File: config.mk
export PLATFORM = ihp-sg13g2
export DESIGN_NAME = muldiv_unit_flat
export DESIGN_NICKNAME = d
export VERILOG_FILES = /design/src/rtl/muldiv_unit_if.sv /design/src/rtl/muldiv_unit.sv /design/src/flat_wrapper.sv
export SDC_FILE = /design/constraint.sdc
export NUM_CORES = 1
export LEC_CHECK = 0
export BUFFER_PORTS_ARGS = -buffer_cell sg13g2_buf_2
export CORE_UTILIZATION = 64
export CTS_CLUSTER_DIAMETER = 100
export DETAILED_ROUTE_END_ITERATION = 16
export PLACE_DENSITY = 0.84
export SYNTH_ARGS = -nofsm -noshare
export SYNTH_HDL_FRONTEND = slang
export SYNTH_SLANG_ARGS = --single-unit
File: constraint.sdc
create_clock -name clk -period 4.97 [get_ports clk]
set_input_delay 0.2485 -clock clk [delete_from_list [all_inputs] [get_ports clk]]
set_output_delay 0.2485 -clock clk [all_outputs]
set_load 0.01 [all_outputs]
File: src/rtl/muldiv_unit_if.sv
// rtl/muldiv_unit_if.sv - request/response bundle for the iterative multiply/divide unit
//
// Ports (master = issuing side, slave = muldiv_unit):
//   start, funct3, rs1_data, rs2_data, rd_in, kill : master -> slave
//   busy, done, reg_write, result, rd_out          : slave -> master
interface muldiv_unit_if #(
    parameter int XLEN = 32
);
    logic            start;
    logic [2:0]      funct3;
    logic [XLEN-1:0] rs1_data;
    logic [XLEN-1:0] rs2_data;
    logic [4:0]      rd_in;
    logic            kill;
    logic            busy;
    logic            done;
    logic            reg_write;
    logic [XLEN-1:0] result;
    logic [4:0]      rd_out;

    modport master (
        output start, funct3, rs1_data, rs2_data, rd_in, kill,
        input  busy, done, reg_write, result, rd_out
    );

    modport slave (
        input  start, funct3, rs1_data, rs2_data, rd_in, kill,
        output busy, done, reg_write, result, rd_out
    );
endinterface

File: src/rtl/muldiv_unit.sv
// rtl/muldiv_unit.sv - iterative RV32M multiply/divide unit (shift-add / restoring divide)
//
// Ports:
//   clk    : rising-edge clock
//   reset  : asynchronous active-high reset, clears all state
//   bus    : muldiv_unit_if.slave
//            start/funct3/rs1_data/rs2_data/rd_in accepted when idle,
//            kill aborts an in-flight op, busy/done/reg_write/result/rd_out report it
module muldiv_unit #(
    parameter int XLEN = 32,
    parameter int ITER = 32
) (
    input  logic         clk,
    input  logic         reset,
    muldiv_unit_if.slave bus
);
    typedef enum logic [1:0] {IDLE, CALC, FIN} state_t;

    state_t            state;
    logic [2:0]        op;
    logic [4:0]        rd_lat;
    logic [5:0]        count;
    // Multiply: acc = partial product, mcand = shifted multiplicand, opb = multiplier.
    // Divide:   acc = {remainder, dividend/quotient}, opb = divisor magnitude.
    logic [2*XLEN-1:0] acc;
    logic [2*XLEN-1:0] mcand;
    logic [XLEN-1:0]   opb;
    logic              neg_main;   // negate product / quotient
    logic              neg_rem;    // negate remainder (dividend sign)
    logic              special;    // acc[XLEN-1:0] already holds the final value
    logic              fin_hold;   // special results spend one extra cycle in FIN

    logic              is_div;
    logic              a_signed;
    logic              b_signed;
    logic              a_neg;
    logic              b_neg;
    logic [XLEN-1:0]   a_mag;
    logic [XLEN-1:0]   b_mag;
    logic              div_zero;
    logic              div_ovf;
    logic [XLEN-1:0]   spec_val;
    logic [XLEN:0]     div_cand;
    logic [XLEN:0]     div_diff;
    logic [2*XLEN-1:0] prod_fix;
    logic [XLEN-1:0]   quo_fix;
    logic [XLEN-1:0]   rem_fix;
    logic [XLEN-1:0]   fin_val;

    // Operand decode on the incoming request.
    always_comb begin
        is_div   = bus.funct3[2];
        a_signed = (bus.funct3 == 3'b001) || (bus.funct3 == 3'b010) ||
                   (bus.funct3 == 3'b100) || (bus.funct3 == 3'b110);
        b_signed = (bus.funct3 == 3'b001) || (bus.funct3 == 3'b100) ||
                   (bus.funct3 == 3'b110);
        a_neg    = a_signed && bus.rs1_data[XLEN-1];
        b_neg    = b_signed && bus.rs2_data[XLEN-1];
        a_mag    = a_neg ? -bus.rs1_data : bus.rs1_data;
        b_mag    = b_neg ? -bus.rs2_data : bus.rs2_data;
        div_zero = is_div && (bus.rs2_data == '0);
        div_ovf  = is_div && !bus.funct3[0] &&
                   (bus.rs1_data == {1'b1, {(XLEN-1){1'b0}}}) &&
                   (bus.rs2_data == {XLEN{1'b1}});
        spec_val = '0;
        if (div_zero)
            spec_val = bus.funct3[1] ? bus.rs1_data : {XLEN{1'b1}};
        else if (div_ovf)
            spec_val = bus.funct3[1] ? '0 : {1'b1, {(XLEN-1){1'b0}}};
    end

    // One restoring-division step: shift in the next dividend bit, trial-subtract.
    always_comb begin
        div_cand = acc[2*XLEN-1:XLEN-1];
        div_diff = div_cand - {1'b0, opb};
    end

    // Sign fixup and result selection applied on the FIN edge.
    always_comb begin
        prod_fix = neg_main ? -acc : acc;
        quo_fix  = neg_main ? -acc[XLEN-1:0] : acc[XLEN-1:0];
        rem_fix  = neg_rem ? -acc[2*XLEN-1:XLEN] : acc[2*XLEN-1:XLEN];
        fin_val  = '0;
        if (special)
            fin_val = acc[XLEN-1:0];
        else if (!op[2])
            fin_val = (op == 3'b000) ? prod_fix[XLEN-1:0] : prod_fix[2*XLEN-1:XLEN];
        else
            fin_val = op[1] ? rem_fix : quo_fix;
    end

    always_ff @(posedge clk or posedge reset) begin
        if (reset) begin
            state         <= IDLE;
            op            <= '0;
            rd_lat        <= '0;
            count         <= '0;
            acc           <= '0;
            mcand         <= '0;
            opb           <= '0;
            neg_main      <= 1'b0;
            neg_rem       <= 1'b0;
            special       <= 1'b0;
            fin_hold      <= 1'b0;
            bus.busy      <= 1'b0;
            bus.done      <= 1'b0;
            bus.reg_write <= 1'b0;
            bus.result    <= '0;
            bus.rd_out    <= '0;
        end else begin
            bus.done      <= 1'b0;
            bus.reg_write <= 1'b0;
            case (state)
                IDLE: begin
                    if (bus.start) begin
                        op       <= bus.funct3;
                        rd_lat   <= bus.rd_in;
                        count    <= '0;
                        opb      <= b_mag;
                        mcand    <= {{XLEN{1'b0}}, a_mag};
                        neg_main <= a_neg ^ b_neg;
                        neg_rem  <= a_neg;
                        bus.busy <= 1'b1;
                        if (div_zero || div_ovf) begin
                            acc      <= {{XLEN{1'b0}}, spec_val};
                            special  <= 1'b1;
                            fin_hold <= 1'b1;
                            state    <= FIN;
                        end else begin
                            // Divide starts with the dividend in the low half.
                            acc      <= is_div ? {{XLEN{1'b0}}, a_mag} : '0;
                            special  <= 1'b0;
                            fin_hold <= 1'b0;
                            state    <= CALC;
                        end
                    end
                end
                CALC: begin
                    if (bus.kill) begin
                        state    <= IDLE;
                        bus.busy <= 1'b0;
                    end else begin
                        if (!op[2]) begin
                            if (opb[0])
                                acc <= acc + mcand;
                            mcand <= mcand << 1;
                            opb   <= opb >> 1;
                        end else if (!div_diff[XLEN]) begin
                            acc <= {div_diff[XLEN-1:0], acc[XLEN-2:0], 1'b1};
                        end else begin
                            acc <= {div_cand[XLEN-1:0], acc[XLEN-2:0], 1'b0};
                        end
                        count <= count + 6'd1;
                        if (count == 6'(ITER - 1))
                            state <= FIN;
                    end
                end
                FIN: begin
                    if (bus.kill) begin
                        state    <= IDLE;
                        bus.busy <= 1'b0;
                    end else if (fin_hold) begin
                        fin_hold <= 1'b0;
                    end else begin
                        bus.result    <= fin_val;
                        bus.rd_out    <= rd_lat;
                        bus.done      <= 1'b1;
                        bus.reg_write <= (rd_lat != 5'd0);
                        bus.busy      <= 1'b0;
                        state         <= IDLE;
                    end
                end
                default: state <= IDLE;
            endcase
        end
    end
endmodule

File: src/flat_wrapper.sv
// flat-port wrapper written by rule: the top's interface ports become plain ports
module muldiv_unit_flat 
#(
    parameter int XLEN = 32,
    parameter int ITER = 32
)
  (clk, reset, bus_start, bus_funct3, bus_rs1_data, bus_rs2_data, bus_rd_in, bus_kill, bus_busy, bus_done, bus_reg_write, bus_result, bus_rd_out);
  muldiv_unit_if #(.XLEN(XLEN)) bus_i ();
  input  logic clk;
  input  logic reset;
  input wire logic [$bits(bus_i.start)-1:0] bus_start;
  input wire logic [$bits(bus_i.funct3)-1:0] bus_funct3;
  input wire logic [$bits(bus_i.rs1_data)-1:0] bus_rs1_data;
  input wire logic [$bits(bus_i.rs2_data)-1:0] bus_rs2_data;
  input wire logic [$bits(bus_i.rd_in)-1:0] bus_rd_in;
  input wire logic [$bits(bus_i.kill)-1:0] bus_kill;
  output wire logic [$bits(bus_i.busy)-1:0] bus_busy;
  output wire logic [$bits(bus_i.done)-1:0] bus_done;
  output wire logic [$bits(bus_i.reg_write)-1:0] bus_reg_write;
  output wire logic [$bits(bus_i.result)-1:0] bus_result;
  output wire logic [$bits(bus_i.rd_out)-1:0] bus_rd_out;
  assign bus_i.start = bus_start;
  assign bus_i.funct3 = bus_funct3;
  assign bus_i.rs1_data = bus_rs1_data;
  assign bus_i.rs2_data = bus_rs2_data;
  assign bus_i.rd_in = bus_rd_in;
  assign bus_i.kill = bus_kill;
  assign bus_busy = bus_i.busy;
  assign bus_done = bus_i.done;
  assign bus_reg_write = bus_i.reg_write;
  assign bus_result = bus_i.result;
  assign bus_rd_out = bus_i.rd_out;
  muldiv_unit #(.XLEN(XLEN), .ITER(ITER)) u_core (.clk(clk), .reset(reset), .bus(bus_i));
endmodule
**Yosys cells after proc, flatten, opt, wreduce, memory -nomap -nowiden**

Cells that the tools add are included.

- Bits in registers: 220
- Output and inout bits: 40

- Add/subtract/negate cells: 8
- Equal/unequal tests: 17
- Multiplexer cells: 54
- Bitwise gates (word level): 3
- Reductions and logical operators: 28

Operators by type and width:

| kind | number |
|---|---|
| $mux W64 | 10 |
| $mux W32 | 16 |
| $pmux W64 S2 | 2 |
| $neg A32 Y32 | 4 |
| $add A64 B64 Y64 | 1 |
| $eq A32 B32 Y1 const B | 2 |
| $neg A64 Y64 | 1 |
| $pmux W32 S2 | 1 |
| $sub A33 B32 Y33 | 1 |
| $logic_not A32 Y1 | 1 |
| $mux W1 | 13 |
| $mux W2 | 6 |
| $mux W6 | 2 |
| $pmux W6 S2 | 1 |
| $reduce_and A3 Y1 | 4 |
| $reduce_and A4 Y1 | 3 |
| $ne A2 B2 Y1 const B | 5 |
| $add A6 B1 Y6 const B | 1 |
| $eq A3 B3 Y1 const B | 2 |
| $eq A6 B5 Y1 const B | 1 |
| $logic_and A1 B1 Y1 | 6 |
| $logic_or A1 B1 Y1 | 6 |
| $pmux W2 S3 | 1 |
| $reduce_bool A5 Y1 | 1 |
| 17 further kinds | 19 |

**Longest topological paths before layout**

Gate-level depths: netlist of the first run.

- Word-level depth: 10
- Gate-level depth with buffers: 25

**Worst setup path before layout of the first run**

Ideal clock, no wire load.

- Path type: register to register
- Start point: register u_core.mcand[0]
- End point: register u_core.acc[61]
- Arrival: 2926 ps
- Data required time: 4849 ps
- Setup slack: 1923 ps
- Stages on the path, launching flop included: 25
- Buffers on the path: 7
- Path through: dfrbpq_1 buf_8 a21oi_2 o21ai_1 buf_4 a221oi_1 o21ai_1 buf_4 a221oi_1 buf_8 or3_2 and3_2 buf_8 o21ai_1 buf_4 a21o_1 a21oi_2 a221oi_1 or3_2 a221oi_1 buf_8 nand3b_1 and4_1 a21oi_1 or3_1

- Cells in the longest elaborated chain, start to end: 5

Ends and longest elaborated chain:

| element | RTL line | source |
|---|---|---|
| start, declared | muldiv_unit.sv:26 | `logic [2*XLEN-1:0] mcand;` |
| start signal, assigned | muldiv_unit.sv:120 | `mcand <= {{XLEN{1'b0}}, a_mag};` |
| start signal, assigned | muldiv_unit.sv:146 | `mcand <= mcand << 1;` |
| $add A64 B64 Y64 | muldiv_unit.sv:145 | `acc <= acc + mcand;` |
| $mux W64 | muldiv_unit.sv:144 | `if (opb[0])` |
| $mux W64 | muldiv_unit.sv:143 | `if (!op[2]) begin` |
| $mux W64 | muldiv_unit.sv:139 | `if (bus.kill) begin` |
| $pmux W64 S2 | muldiv_unit.sv:113 | `case (state)` |
| end signal, assigned | muldiv_unit.sv:145 |  |
| end signal, assigned | muldiv_unit.sv:149 | `acc <= {div_diff[XLEN-1:0], acc[XLEN-2:0], 1'b1};` |
| end signal, assigned | muldiv_unit.sv:151 | `acc <= {div_cand[XLEN-1:0], acc[XLEN-2:0], 1'b0};` |
| end, declared | muldiv_unit.sv:25 | `logic [2*XLEN-1:0] acc;` |

Every way passes these cells. The select of a mux whose other input is x is not followed.
A chain may end at the register's enable or synchronous reset.

**Worst setup path after layout of the first run**

- Start point: register u_core.opb[0]
- End point: register u_core.acc[50]

- Cells in the longest elaborated chain, start to end: 5
- Elaborated cells on any way between the ends: 7

Ends and longest elaborated chain:

| element | RTL line | source |
|---|---|---|
| start, declared | muldiv_unit.sv:27 | `logic [XLEN-1:0] opb;` |
| start signal, assigned | muldiv_unit.sv:119 | `opb <= b_mag;` |
| start signal, assigned | muldiv_unit.sv:147 | `opb <= opb >> 1;` |
| $sub A33 B32 Y33 | muldiv_unit.sv:75 | `div_diff = div_cand - {1'b0, opb};` |
| $mux W64 | muldiv_unit.sv:148 | `end else if (!div_diff[XLEN]) begin` |
| $mux W64 | muldiv_unit.sv:143 |  |
| $mux W64 | muldiv_unit.sv:139 |  |
| $pmux W64 S2 | muldiv_unit.sv:113 |  |

Several ways; a longest one is shown, not always the timed one. The select of a mux whose other input is x is not followed.

==> flow_summary.json, run 1 <==
{
  "outcome": "completed",
  "critPathCaptureType": "flop",
  "worst_setup_path_start_kind": "flop",
  "worst-endpoint-required_ps": 5150,
  "antenna-diode-count": 0,
  "pin_count": 116,
  "placeableCoreArea_mm2": 0.0577,
  "worstRegToRegCells": 19,
  "synth_nets": 3104,
  "final_max_slew_viol_count": 0,
  "numClockSinks": 220,
  "synth_area_mm2": 0.0378,
  "drv_fanout": 0,
  "dr_wl_cell_um": 31.5,
  "placement_rows": 63,
  "synth_sequential_area_ratio_pct": 28.5,
  "detailed_place_hpwl_mm": 77.8,
  "timing.slew.headroom_pct": 73.8,
  "syn-mean-instance-area_um2": 12.5,
  "critical_path.max_fanout": 7,
  "crit_path_max_incr_delay_ps": 400,
  "drt_wl_total_mm": 95.9,
  "power.sequential.fraction_pct": 38.5,
  "start_util_pct": 65.4,
  "maximum_level_of_the_cts_h_tree": 2,
  "postSynthCellCount": 3028,
  "yosysWarningCount": 1,
  "rsz0062_at_grt": "false",
  "clock_transition_time_at_the_flip_flop_clock_pins_of_the_worst_setup_and_hold_paths_ps": 30,
  "cts_made_buffers": 33,
  "grt_start_max_net_pins": 9,
  "worst_path_most_repeated_cell": "a221oi_1",
  "die_w_um": 278,
  "post_cts.resized_instances": 0,
  "whs_path_depth": 3,
  "time_the_worst_path_needs_with_i_o_delays_and_setup_ps": 3920,
  "timing_worst_slew_pin_value_ps": 656,
  "netSwitchingFraction_pct": 40.4,
  "crit_chain": "nor2b_1 -> a21oi_2 -> a221oi_1 -> o21ai_1 -> or2_1 -> a221oi_1 -> a21oi_1 -> o21ai_1 -> a221oi_1 -> or2_1 -> a21oi_1 -> nor3_1 -> or4_1 -> buf_1 -> buf_1 -> nor3_1 -> xnor2_1 -> a22oi_1 -> nand3_1",
  "post_synth_most_frequent_cells": "o21ai_1 (378), buf_1 (321), nand2_1 (314)",
  "remaining_drc_errors": 0,
  "hold_buffers": 0,
  "power.total_mw": 9.12,
  "die-area_mm2": 0.0773,
  "p_int_mw": 5.43,
  "ys_top_cells_by_area": "dfrbpq_1 (29%), o21ai_1 (9.1%), xnor2_1 (7.5%), buf_1 (6.2%), nand2_1 (6.0%)",
  "setup-tns-final_ps": 0,
  "clockBufferDepth": 3,
  "final-hold-violation-count": 0,
  "timing_worst_setup_path_type": "flop to flop",
  "net_switching_mw": 3.69,
  "yosys_most_used_dff": "dfrbpq_1",
  "grt_overflow_total": 0,
  "power_frac_clock_pct": 15.8,
  "power.density_cell_area_mw_per_mm2": 236,
  "place_ws_ps": 1190,
  "first_global_vias": 20443,
  "area_delta_synth_final_pct": 2.35,
  "yosys.area.top_type_share_pct": 28.5,
  "fmax_mhz": 255,
  "tapCellCount": 0,
  "critical_path.slowest_cell": "a221oi_1",
  "drt_iter0_markers": 2195,
  "tritoncts_clock_tree": "done",
  "crit_path_dat_ps": 4100,
  "number_of_synthesized_register_bits": 220,
  "ctsRootBufferMaster": "buf_8",
  "postRouteAntennaNets": 0,
  "final.setup.worst_slack_ps": 1050,
  "drive_above_1_share_pct": 5.84,
  "finalCoreUtilization_pct": 67.0,
  "clock_latency_ps": 320,
  "yosysTopAreaCell": "dfrbpq_1",
  "finalNetCount": 3125,
  "synth.most_common_cell": "o21ai_1",
  "global_route_wire_length_before_repair_mm": 145,
  "maxCapViolations": 0,
  "total_leakage_power_nw": 1400,
  "grt_util_all_layers_pct": 15.9,
  "drt_pre_antenna_iters": 5,
  "post_cts_setup_inserts": 0,
  "gp_congestion": 0.585,
  "final.setup_skew_ps": 9.18,
  "number_of_distinct_library_cells_after_synthesis": 40,
  "io_buffers": 115,
  "route.detailed.vias_per_inst": 7.32,
  "period_share_pct": 78.8,
  "min-delay-path-class": "input pin to flop",
  "comb_power_share_pct": 45.8,
  "worst_voltage_drop_across_the_vdd_grid_mv": 11.6,
  "fp.dieH_um": 278,
  "overall_via_count_from_detail_route": 22331,
  "setup_violations": 0,
  "grt_antenna_before_repair": 0,
  "layout.filler_cells": 2940
}
registers in the layout, indices dropped and copies added, names as in the netlist:
signal,cells
u_core.bus.rd_out,5
u_core.count,6
u_core.mcand,64
u_core.opb,32
u_core.bus.result,32
u_core.neg_main,1
u_core.special,1
u_core.acc,64
u_core.bus.busy,1
u_core.op,3
u_core.state,2
u_core.bus.reg_write,1
u_core.bus.done,1
u_core.neg_rem,1
u_core.rd_lat,5
u_core.fin_hold,1
power by group through the flow:
stage | Combinational [mW] | Sequential (mW) | Clock, mW
2_1_floorplan | 3.54 | 3.11 | 0
3_3_place_gp | 3.85 | 3.49 | 0
3_5_place_dp | 4.00 | 3.51 | 0
4_1_cts | 4.03 | 3.49 | 1.43
5_1_grt | 4.50 | 3.55 | 1.49
6_report | 4.17 | 3.51 | 1.44
final timing paths:
check	from	end	slack (ps)
setup / recovery	u_core.opb[0]	u_core.acc[50]	1050
hold / removal	bus_rd_in[0]	u_core.rd_lat[0]	110
min in group asynchronous	reset	u_core.bus.rd_out[3]	340
setup reg to reg	u_core.opb[0]	u_core.acc[50]	1050
max in group asynchronous	reset	u_core.acc[56]	3360
hold reg to reg	u_core.bus.result[7]	u_core.bus.result[7]	290
per-stage QoR:
| step | cells | hold WS, ps | instance area [um^2] |
|---|---|---|---|
| final | 3050 | 114 | 38700 |
| after global routing | 3050 | 92.2 | 38700 |
| after CTS | 3050 | 67.6 | 38700 |
| after detailed placement | 3014 | 275 | 37300 |
| after global placement | 3014 | 274 | 37300 |
| after floorplan | 3028 | 270 | 37800 |
cell usage in the layout, fill, tap and decap left out, drive strengths merged, types with 22 or more instances in the layout:
| master | netlist | layout |
|---|---|---|
| o21ai | 378 | 378 |
| xor2 | 87 | 87 |
| nand2b | 67 | 67 |
| a21oi | 211 | 211 |
| a22oi | 93 | 93 |
| mux2 | 52 | 52 |
| a221oi | 82 | 82 |
| a21o | 46 | 46 |
| and2 | 38 | 38 |
| nor3 | 69 | 69 |
| nand2 | 316 | 316 |
| inv | 182 | 185 |
| nand3b | 22 | 22 |
| xnor2 | 195 | 195 |
| dfrbpq | 220 | 220 |
| nand3 | 117 | 117 |
| or2 | 34 | 34 |
| nor2 | 279 | 279 |
| nor2b | 39 | 39 |
| buf | 396 | 415 |
| nand4 | 31 | 31 |
| nor4 | 30 | 30 |
metal layers:
metal   global-route usage, %  routed length [um]  vias up
Metal4                   2.08               11800       55
Metal1                      -                   -    10384
Metal5                  0.332                 719        -
Metal3                   23.8               41000     1624
Metal2                   39.1               42400    10268
cell type report:
| cell class | instances | area, um^2 | share of cell area (%) |
|---|---|---|---|
| sequential | 220 | 10800 | 27.9 |
| clock buffer | 33 | 1390 | 3.59 |
| multi-input combinational | 2230 | 22500 | 58.2 |
| clock inverter | 3 | 18.1 | 0.0469 |
| inverter | 182 | 992 | 2.57 |
| timing repair buffer | 382 | 2980 | 7.71 |
logic make-up (layout without fill, tap and decap cells):
kind of cell / count (synthesis) / count (layout) / synth area share, %
AOI/OAI and AO/OA: 810 / 810 / 21.6
xor gates and xnor gates: 282 / 282 / 10.8
buffers and inverters: 578 / 600 / 11.9
DFF: 220 / 220 / 28.5
muxes: 52 / 52 / 2.50
and+or+nand+nor: 1086 / 1086 / 24.7
worst max-delay path, delay by kind of cell, from the launching register on:
family	cells	cell delay (ps)
compound gates	9	1940
xor+xnor	1	100
buf+inv	2	330
flops	1	200
simple gates	7	1200
No activity file was read; power rests on OpenSTA's default activity.
==> inputs of run 2 (changes only) <==
clock period = 3.91 ns   (was 4.97 ns; I/O delays follow)
==> flow_summary.json, run 2 (synthesized netlist as in run 1, its figures left out) <==
{
  "crit_path_dat_ps": 3840,
  "maxCapViolations": 0,
  "area_delta_synth_final_pct": 3.55,
  "setup_violations": 0,
  "overall_via_count_from_detail_route": 22543,
  "post_cts.resized_instances": 0,
  "place_ws_ps": 272,
  "io_buffers": 115,
  "worst_setup_path_start_kind": "flop",
  "drv_fanout": 0,
  "numClockSinks": 220,
  "whs_path_depth": 3,
  "critPathCaptureType": "flop",
  "die_w_um": 278,
  "worst-endpoint-required_ps": 4090,
  "worstRegToRegCells": 18,
  "timing.slew.headroom_pct": 62.8,
  "postRouteAntennaNets": 0,
  "wl_metal2_mm": 42.9,
  "time_the_worst_path_needs_with_i_o_delays_and_setup_ps": 3660,
  "grt_util_all_layers_pct": 16.1,
  "min-delay-start": "bus_rd_in[0]",
  "regToRegStartpoint": "u_core.acc[1]",
  "timing_worst_setup_path_type": "flop to flop",
  "tapCellCount": 0,
  "power.density_cell_area_mw_per_mm2": 305,
  "antenna-diode-count": 0,
  "crit_buf_inv": 2,
  "worst_path_most_repeated_cell": "a221oi_1",
  "start_util_pct": 65.4,
  "route.detailed.vias_per_inst": 7.33,
  "crit_chain": "inv_1 -> o21ai_1 -> a221oi_1 -> o21ai_1 -> a221oi_1 -> or3_2 -> and3_2 -> o21ai_1 -> a21o_1 -> a21oi_2 -> a221oi_1 -> or3_2 -> a221oi_1 -> buf_1 -> nand3b_1 -> and4_1 -> a21oi_1 -> or3_1",
  "finalNetCount": 3148,
  "metal3_length_mm": 41.1,
  "top_regs": "u_core.acc x64, u_core.mcand x64",
  "pin_count": 116,
  "hold_buffers": 0,
  "power.total_mw": 11.9,
  "tritoncts_clock_tree": "done",
  "clockBufferDepth": 3,
  "clock_latency_ps": 300,
  "final.setup_skew_ps": 11.0,
  "period_share_pct": 93.7,
  "grt_overflow_total": 0,
  "placement_rows": 63,
  "total_leakage_power_nw": 1380,
  "worst_voltage_drop_across_the_vdd_grid_mv": 8.42,
  "timing_worst_slew_pin_value_ps": 932,
  "gp_congestion": 0.592,
  "clock_transition_time_at_the_flip_flop_clock_pins_of_the_worst_setup_and_hold_paths_ps": 30,
  "fp.dieH_um": 278,
  "post_cts_setup_inserts": 0,
  "drt_wl_total_mm": 97.0,
  "drt_iter0_markers": 2119,
  "cts_made_buffers": 38,
  "final_max_slew_viol_count": 0,
  "critical_path.max_fanout": 8,
  "drt_pre_antenna_iters": 6,
  "global_route_wire_length_before_repair_mm": 146,
  "die-area_mm2": 0.0773,
  "remaining_drc_errors": 0,
  "mostFrequentLayoutCells": "o21ai_1 (378), nand2_1 (314), buf_1 (285), nor2_1 (275), dfrbpq_1 (220)",
  "min-delay-path-class": "input pin to flop",
  "detailed_place_hpwl_mm": 78.0,
  "worstSetupStartpoint": "u_core.acc[1]",
  "critical_path.slowest_cell": "a221oi_1",
  "grt_antenna_before_repair": 0,
  "outcome": "completed",
  "crit_path_max_incr_delay_ps": 300,
  "timing.reg2reg.setup_slack_ps": 250,
  "first_global_vias": 20506,
  "final-hold-violation-count": 0,
  "cp_top_family": "compound AO/OA/AOI/OAI gates",
  "ctsRootBufferMaster": "buf_8",
  "metal4_length_mm": 12.4,
  "critical_path_cell_count": 18,
  "grt_start_max_net_pins": 9,
  "fmax_mhz": 273,
  "drive_above_1_share_pct": 6.14,
  "dr_wl_cell_um": 31.5,
  "placeableCoreArea_mm2": 0.0577,
  "most_common_library_cell_in_the_layout_ignoring_fill_and_taps": "o21ai_1",
  "final.setup.worst_slack_ps": 248,
  "maximum_level_of_the_cts_h_tree": 3
}
## run 2: changes by cell type in the layout (fill, tap and decap cells not counted)
cell | before | now
inv_2 | 2 | 3
inv_1 | 183 | 180
inv_4 | 0 | 1
buf_1 | 267 | 285
buf_16 | 28 | 33
buf_8 | 5 | 9
## run 2: worst min-delay path, cell delays in order
cell and delay (ps):
buf_2 60, nand2_1 30, o21ai_1 50
## run 2: worst paths after layout
path / to
hold reg to reg: u_core.bus.rd_out[0]
max in group asynchronous: u_core.opb[4]
setup reg to reg: u_core.acc[61]
hold / removal: u_core.rd_lat[0]
min in group asynchronous: u_core.rd_lat[1]
setup / recovery: u_core.acc[61]
## run 2: area by class of cell
| class | instances | area (um^2) |
|---|---|---|
| clock inverter | 2 | 18.1 |
| sequential | 220 | 10800 |
| inverter | 182 | 994 |
| multi-input combinational | 2230 | 22500 |
| timing repair buffer | 400 | 3110 |
| clock buffer | 42 | 1710 |
| fill | 2911 | 18600 |
## run 2: stage by stage
stage          instances  util (%)  setup TNS (ps)  area [um^2]  hold WS [ps]
6_report            3076      67.8               0        39100          78.5
3_3_place_gp        3031      64.8               0        37400           271
4_1_cts             3075      67.7               0        39100          47.8
2_1_floorplan       3028         -               0        37800           270
5_1_grt             3076      67.8           -39.5        39100          40.4
3_5_place_dp        3031      64.8               0        37400           276
## run 2: routing by layer
layer,part of all wire (%),GRT usage [%],vias to the layer above
Metal1,-,-,10438
Metal4,13,2.03,67
Metal5,0.69,0.193,-
Metal3,42,24.0,1712
Metal2,44,39.9,10326
## run 2: power by group
group | total [mW] | internal (mW) | switching (mW)
logic | 5.39 | 1.98 | 3.41
clock network | 2.14 | 1.40 | 0.743
registers | 4.41 | 3.82 | 0.592
==> inputs of run 3 (changes only) <==
clock period = 3.5 ns   (was 3.91 ns; I/O delays follow)
==> flow_summary.json, run 3 (synthesized netlist as in run 1, its figures left out) <==
{
  "outcome": "completed",
  "worst_setup_path_start_kind": "flop",
  "area_delta_synth_final_pct": 4.22,
  "mostFrequentLayoutCells": "o21ai_1 (378), nand2_1 (313), buf_1 (299), nor2_1 (275), dfrbpq_1 (214)",
  "regToRegStartpoint": "u_core.acc[32]",
  "maxCapViolations": 0,
  "grt_util_all_layers_pct": 16.2,
  "route.detailed.vias_per_inst": 7.27,
  "top_regs": "u_core.acc x64, u_core.mcand x64",
  "power.sequential.fraction_pct": 36.7,
  "fp.dieH_um": 278,
  "clock_latency_ps": 300,
  "tritoncts_clock_tree": "done",
  "global_route_wire_length_before_repair_mm": 148,
  "power_frac_clock_pct": 17.7,
  "pin_count": 116,
  "setup_violations": 0,
  "fmax_mhz": 298,
  "postRouteAntennaNets": 0,
  "drt_pre_antenna_iters": 5,
  "antenna-diode-count": 0,
  "layout.filler_cells": 2868,
  "worst_path_most_repeated_cell": "nand2_1",
  "dp_cells": 3042,
  "min-delay-start": "bus_rd_in[0]",
  "critPathCaptureType": "flop",
  "placed_area_mm2": 0.0375,
  "final_max_slew_viol_count": 0,
  "p_int_mw": 8.07,
  "finish.cell_count_without_fillers": 3104,
  "maximum_level_of_the_cts_h_tree": 3,
  "drt_wl_total_mm": 98.1,
  "detailed_place_hpwl_mm": 79.1,
  "drt_iter0_markers": 2310,
  "worst_voltage_drop_across_the_vdd_grid_mv": 8.31,
  "io_buffers": 115,
  "drive_above_1_share_pct": 6.86,
  "cts_made_buffers": 38,
  "finalNetCount": 3173,
  "total_leakage_power_nw": 1370,
  "final-hold-violation-count": 0,
  "grt_start_max_net_pins": 9,
  "timing_worst_setup_path_type": "flop to flop",
  "layout.cell_area.non_filler_mm2": 0.0394,
  "timing.rr.end": "u_core.bus.result[31]",
  "worstSetupStartpoint": "u_core.acc[32]",
  "clockBufferDepth": 3,
  "min-delay-path-class": "input pin to flop",
  "final.setup_skew_ps": 10.8,
  "overall_via_count_from_detail_route": 22565,
  "netSwitchingFraction_pct": 39.8,
  "first_global_vias": 20554,
  "grt_overflow_total": 0,
  "crit_path_max_incr_delay_ps": 320,
  "timing_worst_slew_pin_value_ps": 728,
  "whs_path_depth": 3,
  "die-area_mm2": 0.0773,
  "placeableCoreArea_mm2": 0.0577,
  "placement_rows": 63,
  "comb_power_share_pct": 45.6,
  "dr_wl_cell_um": 31.6,
  "timing.reg2reg.setup_slack_ps": 150,
  "min_delay_worst_endpoint": "u_core.rd_lat[0]",
  "timing.slew.headroom_pct": 71.0,
  "period_share_pct": 95.7,
  "start_util_pct": 65.4,
  "worst-endpoint-required_ps": 3650,
  "most_common_library_cell_in_the_layout_ignoring_fill_and_taps": "o21ai_1",
  "grt_antenna_before_repair": 0,
  "crit_chain": "buf_1 -> or4_1 -> nor4_1 -> nand3_1 -> nand3b_1 -> or4_1 -> nor3_2 -> nand3_1 -> nand2b_1 -> nand2b_1 -> nand2_1 -> xnor2_1 -> nand2_1 -> o21ai_1 -> nand2_1 -> a21oi_1 -> a21oi_1 -> o21ai_1",
  "worstRegToRegCells": 18,
  "critical_path.max_fanout": 8,
  "critical_path.slowest_cell": "or4_1",
  "die_w_um": 278,
  "drv_fanout": 0,
  "time_the_worst_path_needs_with_i_o_delays_and_setup_ps": 3350,
  "crit_path_dat_ps": 3500,
  "net_switching_mw": 5.33,
  "clock_transition_time_at_the_flip_flop_clock_pins_of_the_worst_setup_and_hold_paths_ps": 30,
  "tapCellCount": 0,
  "remaining_drc_errors": 0,
  "ctsRootBufferMaster": "buf_8",
  "power.density_cell_area_mw_per_mm2": 341,
  "gp_congestion": 0.587,
  "numClockSinks": 220
}
## run 3: cell count changes in the layout (fill, tap and decap cells not counted), sizes merged
cell,previous run,this run
buf,442,467
inv,184,187
## run 3: worst max path at each step
stage,endpoint,slack (ps),cells after the start
after global placement,u_core.acc[31],100,17
after floorplan,u_core.acc[61],450,24
final,u_core.bus.result[31],150,18
after detailed placement,u_core.acc[27],-30,17
after global routing,u_core.bus.result[17],-40,18
after CTS,u_core.acc[62],30,18
## run 3: cell type report
type | instances | area (um^2) | area share, %
sequential | 220 | 10800 | 27.4
clock inverter | 5 | 34.5 | 0.0876
clock buffer | 42 | 1690 | 4.29
timing repair buffer | 425 | 3330 | 8.47
inverter | 182 | 996 | 2.53
multi-input combinational | 2230 | 22500 | 57.2
## run 3: worst max-delay path: cells and delay by family (launching register included)
kind | cells | cell delay, ps
buffers and inverters | 1 | 180
and+or+nand+nor | 12 | 2280
AOI/OAI and AO/OA | 4 | 400
DFF | 1 | 240
xor gates and xnor gates | 1 | 100
## run 3: routing by layer
metal   track usage [%]  up-vias  wire length, um
Metal5          0.00448        -              328
Metal3             24.2     1634            41400
Metal4             2.65       56            13000
Metal1                -    10472                -
Metal2             39.9    10403            43300
## run 3: what timing repair did
action | in CTS | in global routing
setup endpoints to repair | 0 | 29
setup buffers | 0 | 15
hold buffers | 0 | 0
resized for setup | 0 | 15
## run 3: power by group through the flow
stage | registers, mW | logic [mW] | clock network, mW
finish | 4.92 | 6.11 | 2.37
global route | 4.99 | 6.60 | 2.45
global placement | 4.90 | 5.62 | 0
floorplan | 4.39 | 5.02 | 0
detailed placement | 4.93 | 5.83 | 0
CTS | 4.90 | 5.88 | 2.36
## run 3: per-stage QoR
| stage | utilization [%] | total power [mW] | setup TNS (ps) | hold WS (ps) | setup slack [ps] |
|---|---|---|---|---|---|
| 3_3_place_gp | 64.9 | 10.5 | 0 | 273 | 101 |
| 6_report | 68.2 | 13.4 | 0 | 48.2 | 150 |
| 3_5_place_dp | 64.9 | 10.8 | -47.3 | 278 | -28.4 |
| 4_1_cts | 67.9 | 13.1 | 0 | 12.7 | 27.1 |
| 5_1_grt | 68.2 | 14.0 | -116 | 19.9 | -35.8 |
| 2_1_floorplan | - | 9.41 | 0 | 270 | 453 |
